$ cat config.mk
export PLATFORM = asap7
export DESIGN_NAME = ram_arbiter
export DESIGN_NICKNAME = d
export VERILOG_FILES = /design/src/rtl/ram_arbiter.sv
export SDC_FILE = /design/constraint.sdc
export NUM_CORES = 1
export LEC_CHECK = 0
export BUFFER_PORTS_ARGS = -buffer_cell BUFx2_ASAP7_75t_R
export CORE_UTILIZATION = 25
export CORNER = BC
export DETAILED_ROUTE_END_ITERATION = 7
export PLACE_DENSITY = 0.54
export SLEW_MARGIN = 40
export SYNTH_ARGS = -nofsm -noshare
export SYNTH_HDL_FRONTEND = slang
export SYNTH_SLANG_ARGS = --single-unit
$ cat constraint.sdc
# times in ps, capacitances in fF
create_clock -name clk -period 440 [get_ports clk]
set_input_delay 44 -clock clk [delete_from_list [all_inputs] [get_ports clk]]
set_output_delay 44 -clock clk [all_outputs]
set_load 1 [all_outputs]
$ cat src/rtl/ram_arbiter.sv
// Round-robin arbiter between the fetch (read-only) and load/store ports for a
// single shared 64-bit RAM: one access per three cycles (grant, access, response).
module ram_arbiter #(
  parameter int ADDR_W = 64,
  parameter int DATA_W = 64
) (
  input  logic              clk,
  input  logic              rst_n,
  input  logic              f_req,
  input  logic [ADDR_W-1:0] f_addr,
  output logic              f_gnt,
  output logic              f_rvalid,
  output logic [DATA_W-1:0] f_rdata,
  output logic              f_err,
  input  logic              d_req,
  input  logic              d_we,
  input  logic [ADDR_W-1:0] d_addr,
  input  logic [DATA_W-1:0] d_wdata,
  output logic              d_gnt,
  output logic              d_rvalid,
  output logic [DATA_W-1:0] d_rdata,
  output logic              d_err,
  output logic              ram_rw,
  output logic [ADDR_W-1:0] ram_addr,
  output logic [DATA_W-1:0] ram_write,
  input  logic [DATA_W-1:0] ram_read,
  input  logic              ram_exception,
  output logic [7:0]        err_cnt
);

  typedef enum logic [1:0] {
    IDLE   = 2'd0,
    ACCESS = 2'd1,
    RESP   = 2'd2
  } state_e;

  localparam logic PORT_F = 1'b0;
  localparam logic PORT_D = 1'b1;

  state_e            state_q, state_d;
  logic              last_q, last_d;
  logic [ADDR_W-1:0] lat_addr_q, lat_addr_d;
  logic              lat_we_q, lat_we_d;
  logic [DATA_W-1:0] lat_wdata_q, lat_wdata_d;
  logic              lat_port_q, lat_port_d;
  logic [DATA_W-1:0] rdata_q, rdata_d;
  logic              err_q, err_d;
  logic [7:0]        err_cnt_q, err_cnt_d;
  logic              pick_d;

  // State, latch, response and error-counter registers.
  always_ff @(posedge clk or negedge rst_n) begin
    if (!rst_n) begin
      state_q     <= IDLE;
      last_q      <= PORT_F;
      lat_addr_q  <= '0;
      lat_we_q    <= 1'b0;
      lat_wdata_q <= '0;
      lat_port_q  <= PORT_F;
      rdata_q     <= '0;
      err_q       <= 1'b0;
      err_cnt_q   <= 8'd0;
    end else begin
      state_q     <= state_d;
      last_q      <= last_d;
      lat_addr_q  <= lat_addr_d;
      lat_we_q    <= lat_we_d;
      lat_wdata_q <= lat_wdata_d;
      lat_port_q  <= lat_port_d;
      rdata_q     <= rdata_d;
      err_q       <= err_d;
      err_cnt_q   <= err_cnt_d;
    end
  end

  // Next-state, arbitration and grant decode.
  always_comb begin
    state_d     = state_q;
    last_d      = last_q;
    lat_addr_d  = lat_addr_q;
    lat_we_d    = lat_we_q;
    lat_wdata_d = lat_wdata_q;
    lat_port_d  = lat_port_q;
    rdata_d     = rdata_q;
    err_d       = err_q;
    err_cnt_d   = err_cnt_q;
    f_gnt       = 1'b0;
    d_gnt       = 1'b0;
    // On a tie the port that was not granted last wins.
    pick_d      = d_req & (~f_req | (last_q == PORT_F));
    case (state_q)
      IDLE: begin
        if (rst_n && (f_req || d_req)) begin
          if (pick_d) begin
            d_gnt       = 1'b1;
            lat_addr_d  = d_addr;
            lat_we_d    = d_we;
            lat_wdata_d = d_wdata;
            lat_port_d  = PORT_D;
            last_d      = PORT_D;
          end else begin
            f_gnt       = 1'b1;
            lat_addr_d  = f_addr;
            lat_we_d    = 1'b0;
            lat_wdata_d = '0;
            lat_port_d  = PORT_F;
            last_d      = PORT_F;
          end
          state_d = ACCESS;
        end else begin
          state_d = IDLE;
        end
      end
      ACCESS: begin
        rdata_d = (lat_we_q || ram_exception) ? '0 : ram_read;
        err_d   = ram_exception;
        if (ram_exception && (err_cnt_q != 8'hFF)) begin
          err_cnt_d = err_cnt_q + 8'd1;
        end else begin
          err_cnt_d = err_cnt_q;
        end
        state_d = RESP;
      end
      RESP: begin
        state_d = IDLE;
      end
      default: begin
        state_d = IDLE;
      end
    endcase
  end

  // RAM drive comes only from state and latches, never from requester inputs.
  assign ram_rw    = (state_q == ACCESS) & lat_we_q;
  assign ram_addr  = (state_q == ACCESS) ? lat_addr_q : '0;
  assign ram_write = (state_q == ACCESS) ? lat_wdata_q : '0;

  assign f_rvalid = (state_q == RESP) & (lat_port_q == PORT_F);
  assign d_rvalid = (state_q == RESP) & (lat_port_q == PORT_D);
  assign f_rdata  = f_rvalid ? rdata_q : '0;
  assign d_rdata  = d_rvalid ? rdata_q : '0;
  assign f_err    = f_rvalid & err_q;
  assign d_err    = d_rvalid & err_q;
  assign err_cnt  = err_cnt_q;

endmodule

======== Word-level counts from Yosys, hierarchy flattened ========
Cells that the tools add are included.
word-level totals
  input port bits ......................... 262
  output and inout port bits .............. 271
  bits in registers ....................... 205
operators by class
  add/subtract/negate cells ............... 1
  reductions and logical operators ........ 7
  equal/unequal tests ..................... 3
  mux-type cells .......................... 16
  bitwise operators ....................... 9
operators with widths
  cell                                                 count
  2-to-1 mux 64 bit                                    7
  adder 8 x 1 -> 8 bit, second input constant          1
  2-to-1 mux 1 bit                                     8
  inequality test 8 bit, second input constant         1
  bitwise AND 1 bit                                    6
  case mux 2 bit (2 select lines)                      1
  AND reduction 2 bit                                  2
  equality test 2 x 1 -> 1 bit, second input constant  1
  equality test 2 bit, second input constant           1
  logical AND 1 bit                                    2
  logical NOT 2 bit                                    1
  logical OR 1 bit                                     2
  inverter 1 bit                                       2
  OR 1 bit                                             1

======== Longest topological paths before layout ========
Gate-level depths: netlist of run 1.
  word-level depth ........................ 6
  gate-level depth with buffers ........... 6
  depth with buffers taken out ............ 5

======== Worst setup path after synthesis of run 1 ========
Ideal clock, no wire load.
  kind .................................... reg-to-output
  start point ............................. register state_q[0]
  end point ............................... output d_rdata[24]
  path slack .............................. 239.1 ps
  required time ........................... 396.0 ps
  cell stages (with the launch flop) ...... 6
  arrival ................................. 156.9 ps
  path through ............................ DFFASRHQNx1 INVx1 OR3x1 BUFx2 BUFx2 NOR2x1
between the ends
  cells in the longest elaborated chain, start to end .. 3
ends and longest elaborated chain
  item                    line  RTL
  from (decl)             40    state_e state_q, state_d;
  from (signal assigned)  64    state_q <= state_d;
  equality test 2 bit     139   assign d_rvalid = (state_q == RESP) & (lat_port_q == PORT_D);
  bitwise AND 1 bit       139
  2-to-1 mux 64 bit       141   assign d_rdata = d_rvalid ? rdata_q : '0;
  to (decl)               21    output logic [DATA_W-1:0] d_rdata,
Every way passes these cells.

======== Worst setup path after layout of run 1 ========
  start point ............................. register state_q[0]
  end point ............................... output d_rdata[27]
The elaborated chain is that of the path after synthesis.

==> results.tsv, run 1 <==
metric	value	unit
fin_skew	7.176	ps
route.m3.wl	2171	µm
yosysMostFrequentCell	INVx1	
synthFlopType	DFFASRHQNx1	
rrSetupSlack	169	ps
power_density	9956	nW/µm²
grt_pass1_vias	13090	
max_stage_delay	53	ps
slowest_stage	DFFASRHQNx1	
min_path_type	in2reg	
clock_sinks	205	
drtIter0Drc	221	
antennaDiodeCount	0	
layout_setup_ws	112.8	ps
clk_latency	64	ps
crit_family	buffers and inverters	
ys_warn_count	1	
yosys.area.top_type_share	52.24	%
routed_via_density	6.529	
cp-end-kind	output pin	
rsz0062_at_grt	false	
dp_cells	1840	
place_congestion	0.5792	
setup_violations	0	
vias	14110	
cts-buffers-inserted	13	
layout-drive-gt1-share	47.85	%
dp_hpwl	3575	µm
drv_cap	0	
critPathArrivalTime	283	ps
rows	90	
wirelength	5010	µm
m4_length	745	µm
drc_errors	0	
worstMarginPinSlew	174.9	ps
core	591.8	µm²
leakage	101.4	nW
crit_chain	INVx2, OR3x2, BUFx3, NOR2x1, BUFx2	
pre_cts_slack	154.5	ps
hold_viol	0	
die_width	26.39	µm
antenna_left	0	
cts_tree	done	
syn_avg_cell_area	0.1491	µm²
die_h	26.39	µm
async_flop_share	100.0	%
r2r_cells	5	
detail_route.wirelength.m2	1899	µm
overflow	0	
yosys.area.top_type	DFFASRHQNx1	
critPathKind	reg2out	
synth_area_leaders	DFFASRHQNx1, AO22x1, NOR2x1	
synthCells	998	
relSlewSlack	45.34	%
cts_root_buf	BUFx8	
fin_nets	2236	
max_freq	3056	MHz
portBuffers	532	
fin_crit_sh	74.37	%
grt_pass1_wl	7427	µm
crit_path_start_kind	flop	
yosys.cell_types.count	24	
htreeDepth	1	
synthTopCellsByCount	INVx1, DFFASRHQNx1, NOR2x1	
cp.required	396	ps
io_pins	533	
finalNonFillerCells	2161	
syn_area	148.8	µm²
drt_first_pass_iters	4	
path_depth	5	
finalCriticalPeriod	327.2	ps
worstHoldPathCells	3	
grt_max_degree	109	
status	finished clean	
worst-path-buf-inv	3	
tns	0	ps
ir_drop	3.305	mV
grt_use_total	8.263	%
clk_pin_slew	15	ps
cts_setup_buffers	0	
fp.dieArea	696.6	µm²
ys_seq_area_share	52.24	%
slew_viol_final	0	
ys_seq_elements	205	
area_delta_synth_final	51.02	%
path_max_fanout	31	
initial_utilization	25.14	%
cts_buffer_depth	3	
wire_per_inst	2.318	µm
[worst min-delay path, stage by stage]
cell and delay (ps):
BUFx2 11, BUFx2 12, AO22x1 13
[what timing repair did]
action                    in CTS  in global routing
hold endpoints to repair     229                 19
gates resized for setup        0                  0
hold buffers                 275                 19
[layout by cell type, fill, tap and decap left out, types with 2 or more instances in the layout]
cell / instances
TIEHIx1: 205
OA211x2: 2
OR4x1: 5
BUFx3: 14
AO21x1: 2
AO222x2: 64
INVx2: 2
OR3x2: 2
OR3x1: 4
OAI21x1: 5
BUFx8: 7
AND3x2: 2
NOR2x1: 134
AND3x1: 129
NAND2x1: 2
BUFx12: 3
BUFx6f: 4
AO22x1: 129
DFFASRHQNx1: 205
BUFx2: 825
BUFx16f: 15
INVx1: 211
OA21x2: 3
[logic make-up (layout without fill, tap and decap cells)]
family,after synthesis,count (layout),share of synthesized area (%)
DFF,205,205,52.24
and+or+nand+nor,280,280,16.55
AOI/OAI and AO/OA,206,206,19.88
buffers and inverters,305,1084,11.19
other,1,205,0.02940
xor gates and xnor gates,1,1,0.1078
[path summary, 6_finish.rpt]
check                      startpoint        endpoint
max in group asynchronous       rst_n   lat_addr_q[8]
hold / removal                   d_we        lat_we_q
setup reg to reg           state_q[1]  lat_addr_q[32]
min in group asynchronous       rst_n      rdata_q[4]
setup / recovery           state_q[0]     d_rdata[27]
hold reg to reg            err_cnt[7]      err_cnt[7]
[layer usage]
metal	GRT usage, %	part of all wire [%]	up-vias
M7	0	0	-
M6	0	0	0
M5	1.966	3.9	2
M4	4.637	15	219
M3	15.13	43	1152
M2	19.06	38	7616
M1	-	-	5120
[per-stage QoR]
stage          hold WS, ps  power (mW)  utilization (%)  instance area, µm²
2_1_floorplan        27.10       1.357                -               157.7
5_1_grt             0.1688       2.315            37.96               224.7
4_1_cts            0.08617       2.239            37.46               221.7
6_report             3.630       2.237            37.96               224.7
3_5_place_dp         41.04       1.544            33.17               196.3
3_3_place_gp         39.95       1.539            33.17               196.3
[cell type report]
cell class,instances,area [µm²]
multi-input cells,487,54.38
clock inverters,2,0.2187
fillers,2759,367.1
tie cells,205,8.967
inverters,213,9.346
repair buffers,849,63.66
flip-flops and latches,205,77.71
clock buffers,20,5.132
well taps,180,5.249
[report_power, final]
group / internal (mW) / leakage (nW) / switching [mW] / total [mW]
clock: 0.328 / 5.19 / 0.256 / 0.584
combinational: 0.398 / 73.5 / 0.345 / 0.743
sequential: 0.798 / 22.7 / 0.112 / 0.910
total: 1.52 / 101 / 0.713 / 2.24
[sequential cells by signal, indices dropped and copies added (netlist names)]
signal,flops
lat_addr_q,64
lat_wdata_q,64
rdata_q,64
err_cnt,8
state_q,2
err_q,1
lat_port_q,1
lat_we_q,1
(Power assumes the default switching activity.)
==> inputs of run 2 (changes only) <==
==> constraint.sdc (replaced) <==
# times in ps, capacitances in fF
create_clock -name clk -period 340 [get_ports clk]
set_input_delay 34 -clock clk [delete_from_list [all_inputs] [get_ports clk]]
set_output_delay 34 -clock clk [all_outputs]
set_load 1 [all_outputs]
==> run 2 against run 1 <==
Final cell count increased by 10%. Largest cell class is now non-clock buffers. Critical endpoint is now ram_write[41]. First-iteration DRC count is 26% higher. Non-clock buffer count increased by 218.
==> results.tsv, run 2 (synthesized netlist as in run 1, its figures left out) <==
metric	value	unit
status	finished clean	
grt_pass1_wl	7442	µm
grt_pass1_vias	13440	
cts_tree	done	
drt_first_pass_iters	4	
cts_setup_buffers	0	
ir_drop	4.129	mV
overflow	0	
finalNonFillerCells	2377	
clock_sinks	205	
whs	2.917	ps
rows	90	
fin_skew	6.080	ps
hold_buffers	374	
critPathArrivalTime	288	ps
leakage	110.8	nW
final_cell_mix	BUFx2, INVx1, DFFASRHQNx1, TIEHIx1, NOR2x1	
crit_path_start_kind	flop	
grt_max_degree	128	
wirelength	5165	µm
dp_hpwl	3498	µm
layout-drive-gt1-share	52.98	%
antenna_left	0	
max_freq	3108	MHz
worst-path-buf-inv	4	
path_common_cell	BUFx16f	
fp.dieArea	696.6	µm²
max_stage_delay	59	ps
fillers	2745	
clk_latency	62	ps
cts-buffers-inserted	13	
antennaDiodeCount	0	
reg.largest.list	lat_addr_q x64, lat_wdata_q x64, rdata_q x64	
regArea	77.71	µm²
cts_root_buf	BUFx8	
die_h	26.39	µm
cts_buffer_depth	3	
vias	14970	
path_max_fanout	58	
portBuffers	532	
rsz0062_at_grt	false	
dp_cells	1840	
crit_chain	BUFx6f, BUFx16f, BUFx16f, AND3x1, BUFx2	
cp.required	306	ps
grt_use_total	8.257	%
hold_viol	0	
core	591.8	µm²
io_pins	533	
tns	0	ps
final_common_cell	BUFx2	
crit_family	buffers and inverters	
wire_per_inst	2.173	µm
htreeDepth	1	
multiInputGateArea	54.38	µm²
initial_utilization	25.14	%
cts_resized	0	
setup_violations	0	
place_congestion	0.5871	
drc_errors	0	
slowest_stage	DFFASRHQNx1	
area_delta_synth_final	61.59	%
power_density	12010	nW/µm²
slew_viol_final	0	
drv_cap	0	
relSlewSlack	53.40	%
routed_via_density	6.299	
fin_crit_sh	94.63	%
fin_nets	2454	
die_width	26.39	µm
cp-end-kind	output pin	
clk_pin_slew	14	ps
drtIter0Drc	278	
worstMarginPinSlew	149.1	ps
finalCriticalPeriod	321.7	ps
min_path_type	in2reg	
critPathKind	reg2out	
## run 2: layout make-up
cell class / count / share of cell area, %
timing repair buffer: 1067 / 33.27
sequential: 205 / 32.33
multi-input combinational: 487 / 22.62
inverter: 213 / 3.888
tie: 205 / 3.730
tap: 180 / 2.184
clock buffer: 18 / 1.814
clock inverter: 2 / 0.1638
## run 2: worst paths after layout
check / startpoint / end / slack [ps] / cells after the start
worst max-delay path: state_q[1] / ram_write[41] / 18 / 5
worst min-delay path: d_addr[26] / lat_addr_q[26] / 3 / 3
worst max register to register: state_q[1] / lat_addr_q[23] / 88 / 5
worst min register to register: err_cnt[7] / err_cnt[7] / 40 / 1
max in group asynchronous: rst_n / lat_wdata_q[0] / 185 / 6
min in group asynchronous: rst_n / err_q / 12 / 4
## run 2: where the power goes
group	total, mW	internal (mW)	switching (mW)
clock	0.685	0.356	0.329
combinational	1.02	0.559	0.462
sequential	1.18	1.03	0.148
## run 2: worst reg2reg max path, delay by kind of cell (launching register included)
family | cells | stage delay, ps
compound gates | 2 | 89
buf+inv | 2 | 74
flops | 1 | 59
simple gates | 1 | 24
## run 2: through the flow
| step | utilization, % | total power [mW] | setup WS [ps] | area [µm²] |
|---|---|---|---|---|
| finish | 40.62 | 2.887 | 18.26 | 240.4 |
| global route | 40.62 | 2.987 | 3.794 | 240.4 |
| CTS | 38.61 | 2.824 | 38.41 | 228.5 |
| detailed placement | 33.20 | 2.000 | 106.6 | 196.5 |
| global placement | 33.20 | 1.995 | 102.0 | 196.5 |
| floorplan | - | 1.756 | 149.1 | 157.7 |
## run 2: per-layer routing
layer / vias up / global-route usage, % / wire length, µm
M1: 5554 / - / -
M2: 8015 / 18.32 / 1914
M3: 1187 / 15.48 / 2304
M4: 217 / 5.205 / 772
M5: 0 / 1.696 / 172
M6: 0 / 0 / 0
M7: - / 0 / 0
==> inputs of run 3 (changes only) <==
--- a/config.mk
+++ b/config.mk
@@ -6,10 +6,10 @@
 export NUM_CORES = 1
 export LEC_CHECK = 0
 export BUFFER_PORTS_ARGS = -buffer_cell BUFx2_ASAP7_75t_R
-export CORE_UTILIZATION = 25
+export CORE_UTILIZATION = 49
 export CORNER = BC
 export DETAILED_ROUTE_END_ITERATION = 7
-export PLACE_DENSITY = 0.54
+export PLACE_DENSITY = 0.87
 export SLEW_MARGIN = 40
 export SYNTH_ARGS = -nofsm -noshare
 export SYNTH_HDL_FRONTEND = slang
==> run 3 against run 2 <==
The run now ends with negative setup slack unresolved. Critical path depth fell by 1. Global-route usage rose by 7.7 points. Clock power rose by 7.4%. Combinational power rose by 20%. Utilization rose by 43 points.
==> results.tsv, run 3 (synthesized netlist as in run 1, its figures left out) <==
metric	value	unit
dp_hpwl	3296	µm
power_density	12630	nW/µm²
rows	64	
htreeDepth	1	
route.m3.wl	3130	µm
hold-path-endpoint	lat_addr_q[44]	
pre_cts_slack	84.36	ps
area_delta_synth_final	68.33	%
cp-end-kind	output pin	
reg.largest.list	lat_addr_q x64, lat_wdata_q x64, rdata_q x64	
r2r_start	state_q[1]	
dp_cells	1786	
tns	-560.3	ps
wire_per_inst	2.642	µm
fin_nets	2621	
crit_chain	BUFx6f, BUFx16f, AND3x1, BUFx2	
violations	negative setup slack	
cts-buffers-inserted	23	
grt_max_degree	131	
top_layer	M6	
antennaDiodeCount	0	
ir_drop	4.652	mV
min_path_type	in2reg	
place_congestion	0.6044	
routed_via_density	7.193	
drv_cap	0	
fillers	875	
final_cell_mix	BUFx2, INVx1, DFFASRHQNx1, TIEHIx1, NOR2x1	
finalNonFillerCells	2500	
grt_pass1_wl	7755	µm
whs	2.926	ps
fin_crit_sh	105.3	%
rrSetupSlack	85	ps
final_common_cell	BUFx2	
critPathKind	reg2out	
r2r_cells	5	
status	finished with violations	
io_pins	533	
cts_buffer_depth	3	
worstMarginPinSlew	221.2	ps
vias	17980	
finalPower	3.163	mW
detail_route.wirelength.m2	1655	µm
portBuffers	532	
max_stage_delay	55	ps
leakage	117.9	nW
min_from	d_addr[44]	
clk_latency	72	ps
core	300.5	µm²
path_max_fanout	74	
max_freq	2793	MHz
critPathArrivalTime	324	ps
grt_use_total	15.98	%
slowest_stage	DFFASRHQNx1	
wirelength	6604	µm
relSlewSlack	30.88	%
worst-path-buf-inv	3	
clock_sinks	205	
layout_setup_ws	-18.04	ps
antenna_left	0	
slew_viol_final	0	
grt_pass1_vias	14440	
die_width	19.42	µm
drtIter0Drc	678	
crit_path_start_kind	flop	
worstHoldPathCells	4	
cts_setup_buffers	0	
crit-reg2reg-capture	lat_addr_q[4]	
fin_skew	5.608	ps
layout-drive-gt1-share	56.45	%
clk_pin_slew	14	ps
drc_errors	0	
initial_utilization	49.51	%
overflow	0	
cts_root_buf	BUFx4	
cts_tree	done	
setup_violations	65	
crit_family	buffers and inverters	
finalCriticalPeriod	358.0	ps
fp.dieArea	377.3	µm²
hold_viol	0	
drt_first_pass_iters	4	
m4_length	1361	µm
die_h	19.42	µm
cp.required	306	ps
==> run 3: cell count changes in the layout (fill, tap and decap cells not counted) <==
cell	delta
BUFx12	+2
BUFx16f	-12
BUFx2	+167
BUFx4	+3
BUFx6f	-2
BUFx8	+17
CKINVDCx5p33	-1
INVx2	-1
INVx3	+2
==> run 3: what timing repair did <==
action                                  CTS  global route
hold buffers                            368           304
endpoints found under the hold margin   210            76
endpoints found under the setup margin    0            32
resized for setup                         0             1
==> run 3: tightest hold or removal path, cell delays in order <==
cell     delay, ps
BUFx2           11
BUFx2           12
AO222x2         19
BUFx2           13
==> run 3: how the worst max path moves through the flow <==
stage          startpoint     endpoint  slack [ps]  depth (start not counted)
2_1_floorplan  state_q[0]  d_rdata[24]         149                          5
3_3_place_gp   state_q[0]  f_rdata[24]          98                          5
3_5_place_dp   state_q[0]  f_rdata[62]          84                          5
4_1_cts        state_q[0]  f_rdata[62]           7                          5
5_1_grt        state_q[1]  ram_addr[7]          -6                          4
6_report       state_q[1]  ram_addr[8]         -18                          4
==> run 3: power breakdown <==
part	internal (mW)	switching, mW	total, mW
Combinational	0.659	0.557	1.22
Clock	0.396	0.340	0.736
Sequential	1.03	0.179	1.21
Total	2.09	1.08	3.16
==> run 3: per-stage QoR <==
stage | area (µm²) | util [%]
floorplan | 157.7 | -
global placement | 194.6 | 64.78
detailed placement | 194.6 | 64.78
CTS | 227.0 | 75.53
global route | 250.4 | 83.34
finish | 250.4 | 83.34
==> run 3: layer usage <==
layer  up-vias  track usage (%)
M7           -                0
M3        2750            32.60
M5           8            6.025
M2        8901            31.43
M1        5896                -
M4         427            8.596
M6           0                0
==> run 3: final cells by class <==
| type | count | area (µm²) | area share [%] |
|---|---|---|---|
| multi-input combinational | 487 | 54.38 | 21.72 |
| tap | 128 | 3.732 | 1.491 |
| sequential | 205 | 77.71 | 31.03 |
| clock buffer | 36 | 5.336 | 2.131 |
| tie | 205 | 8.967 | 3.581 |
| clock inverter | 2 | 0.1458 | 0.05822 |
| inverter | 213 | 9.360 | 3.738 |
| timing repair buffer | 1224 | 90.78 | 36.25 |
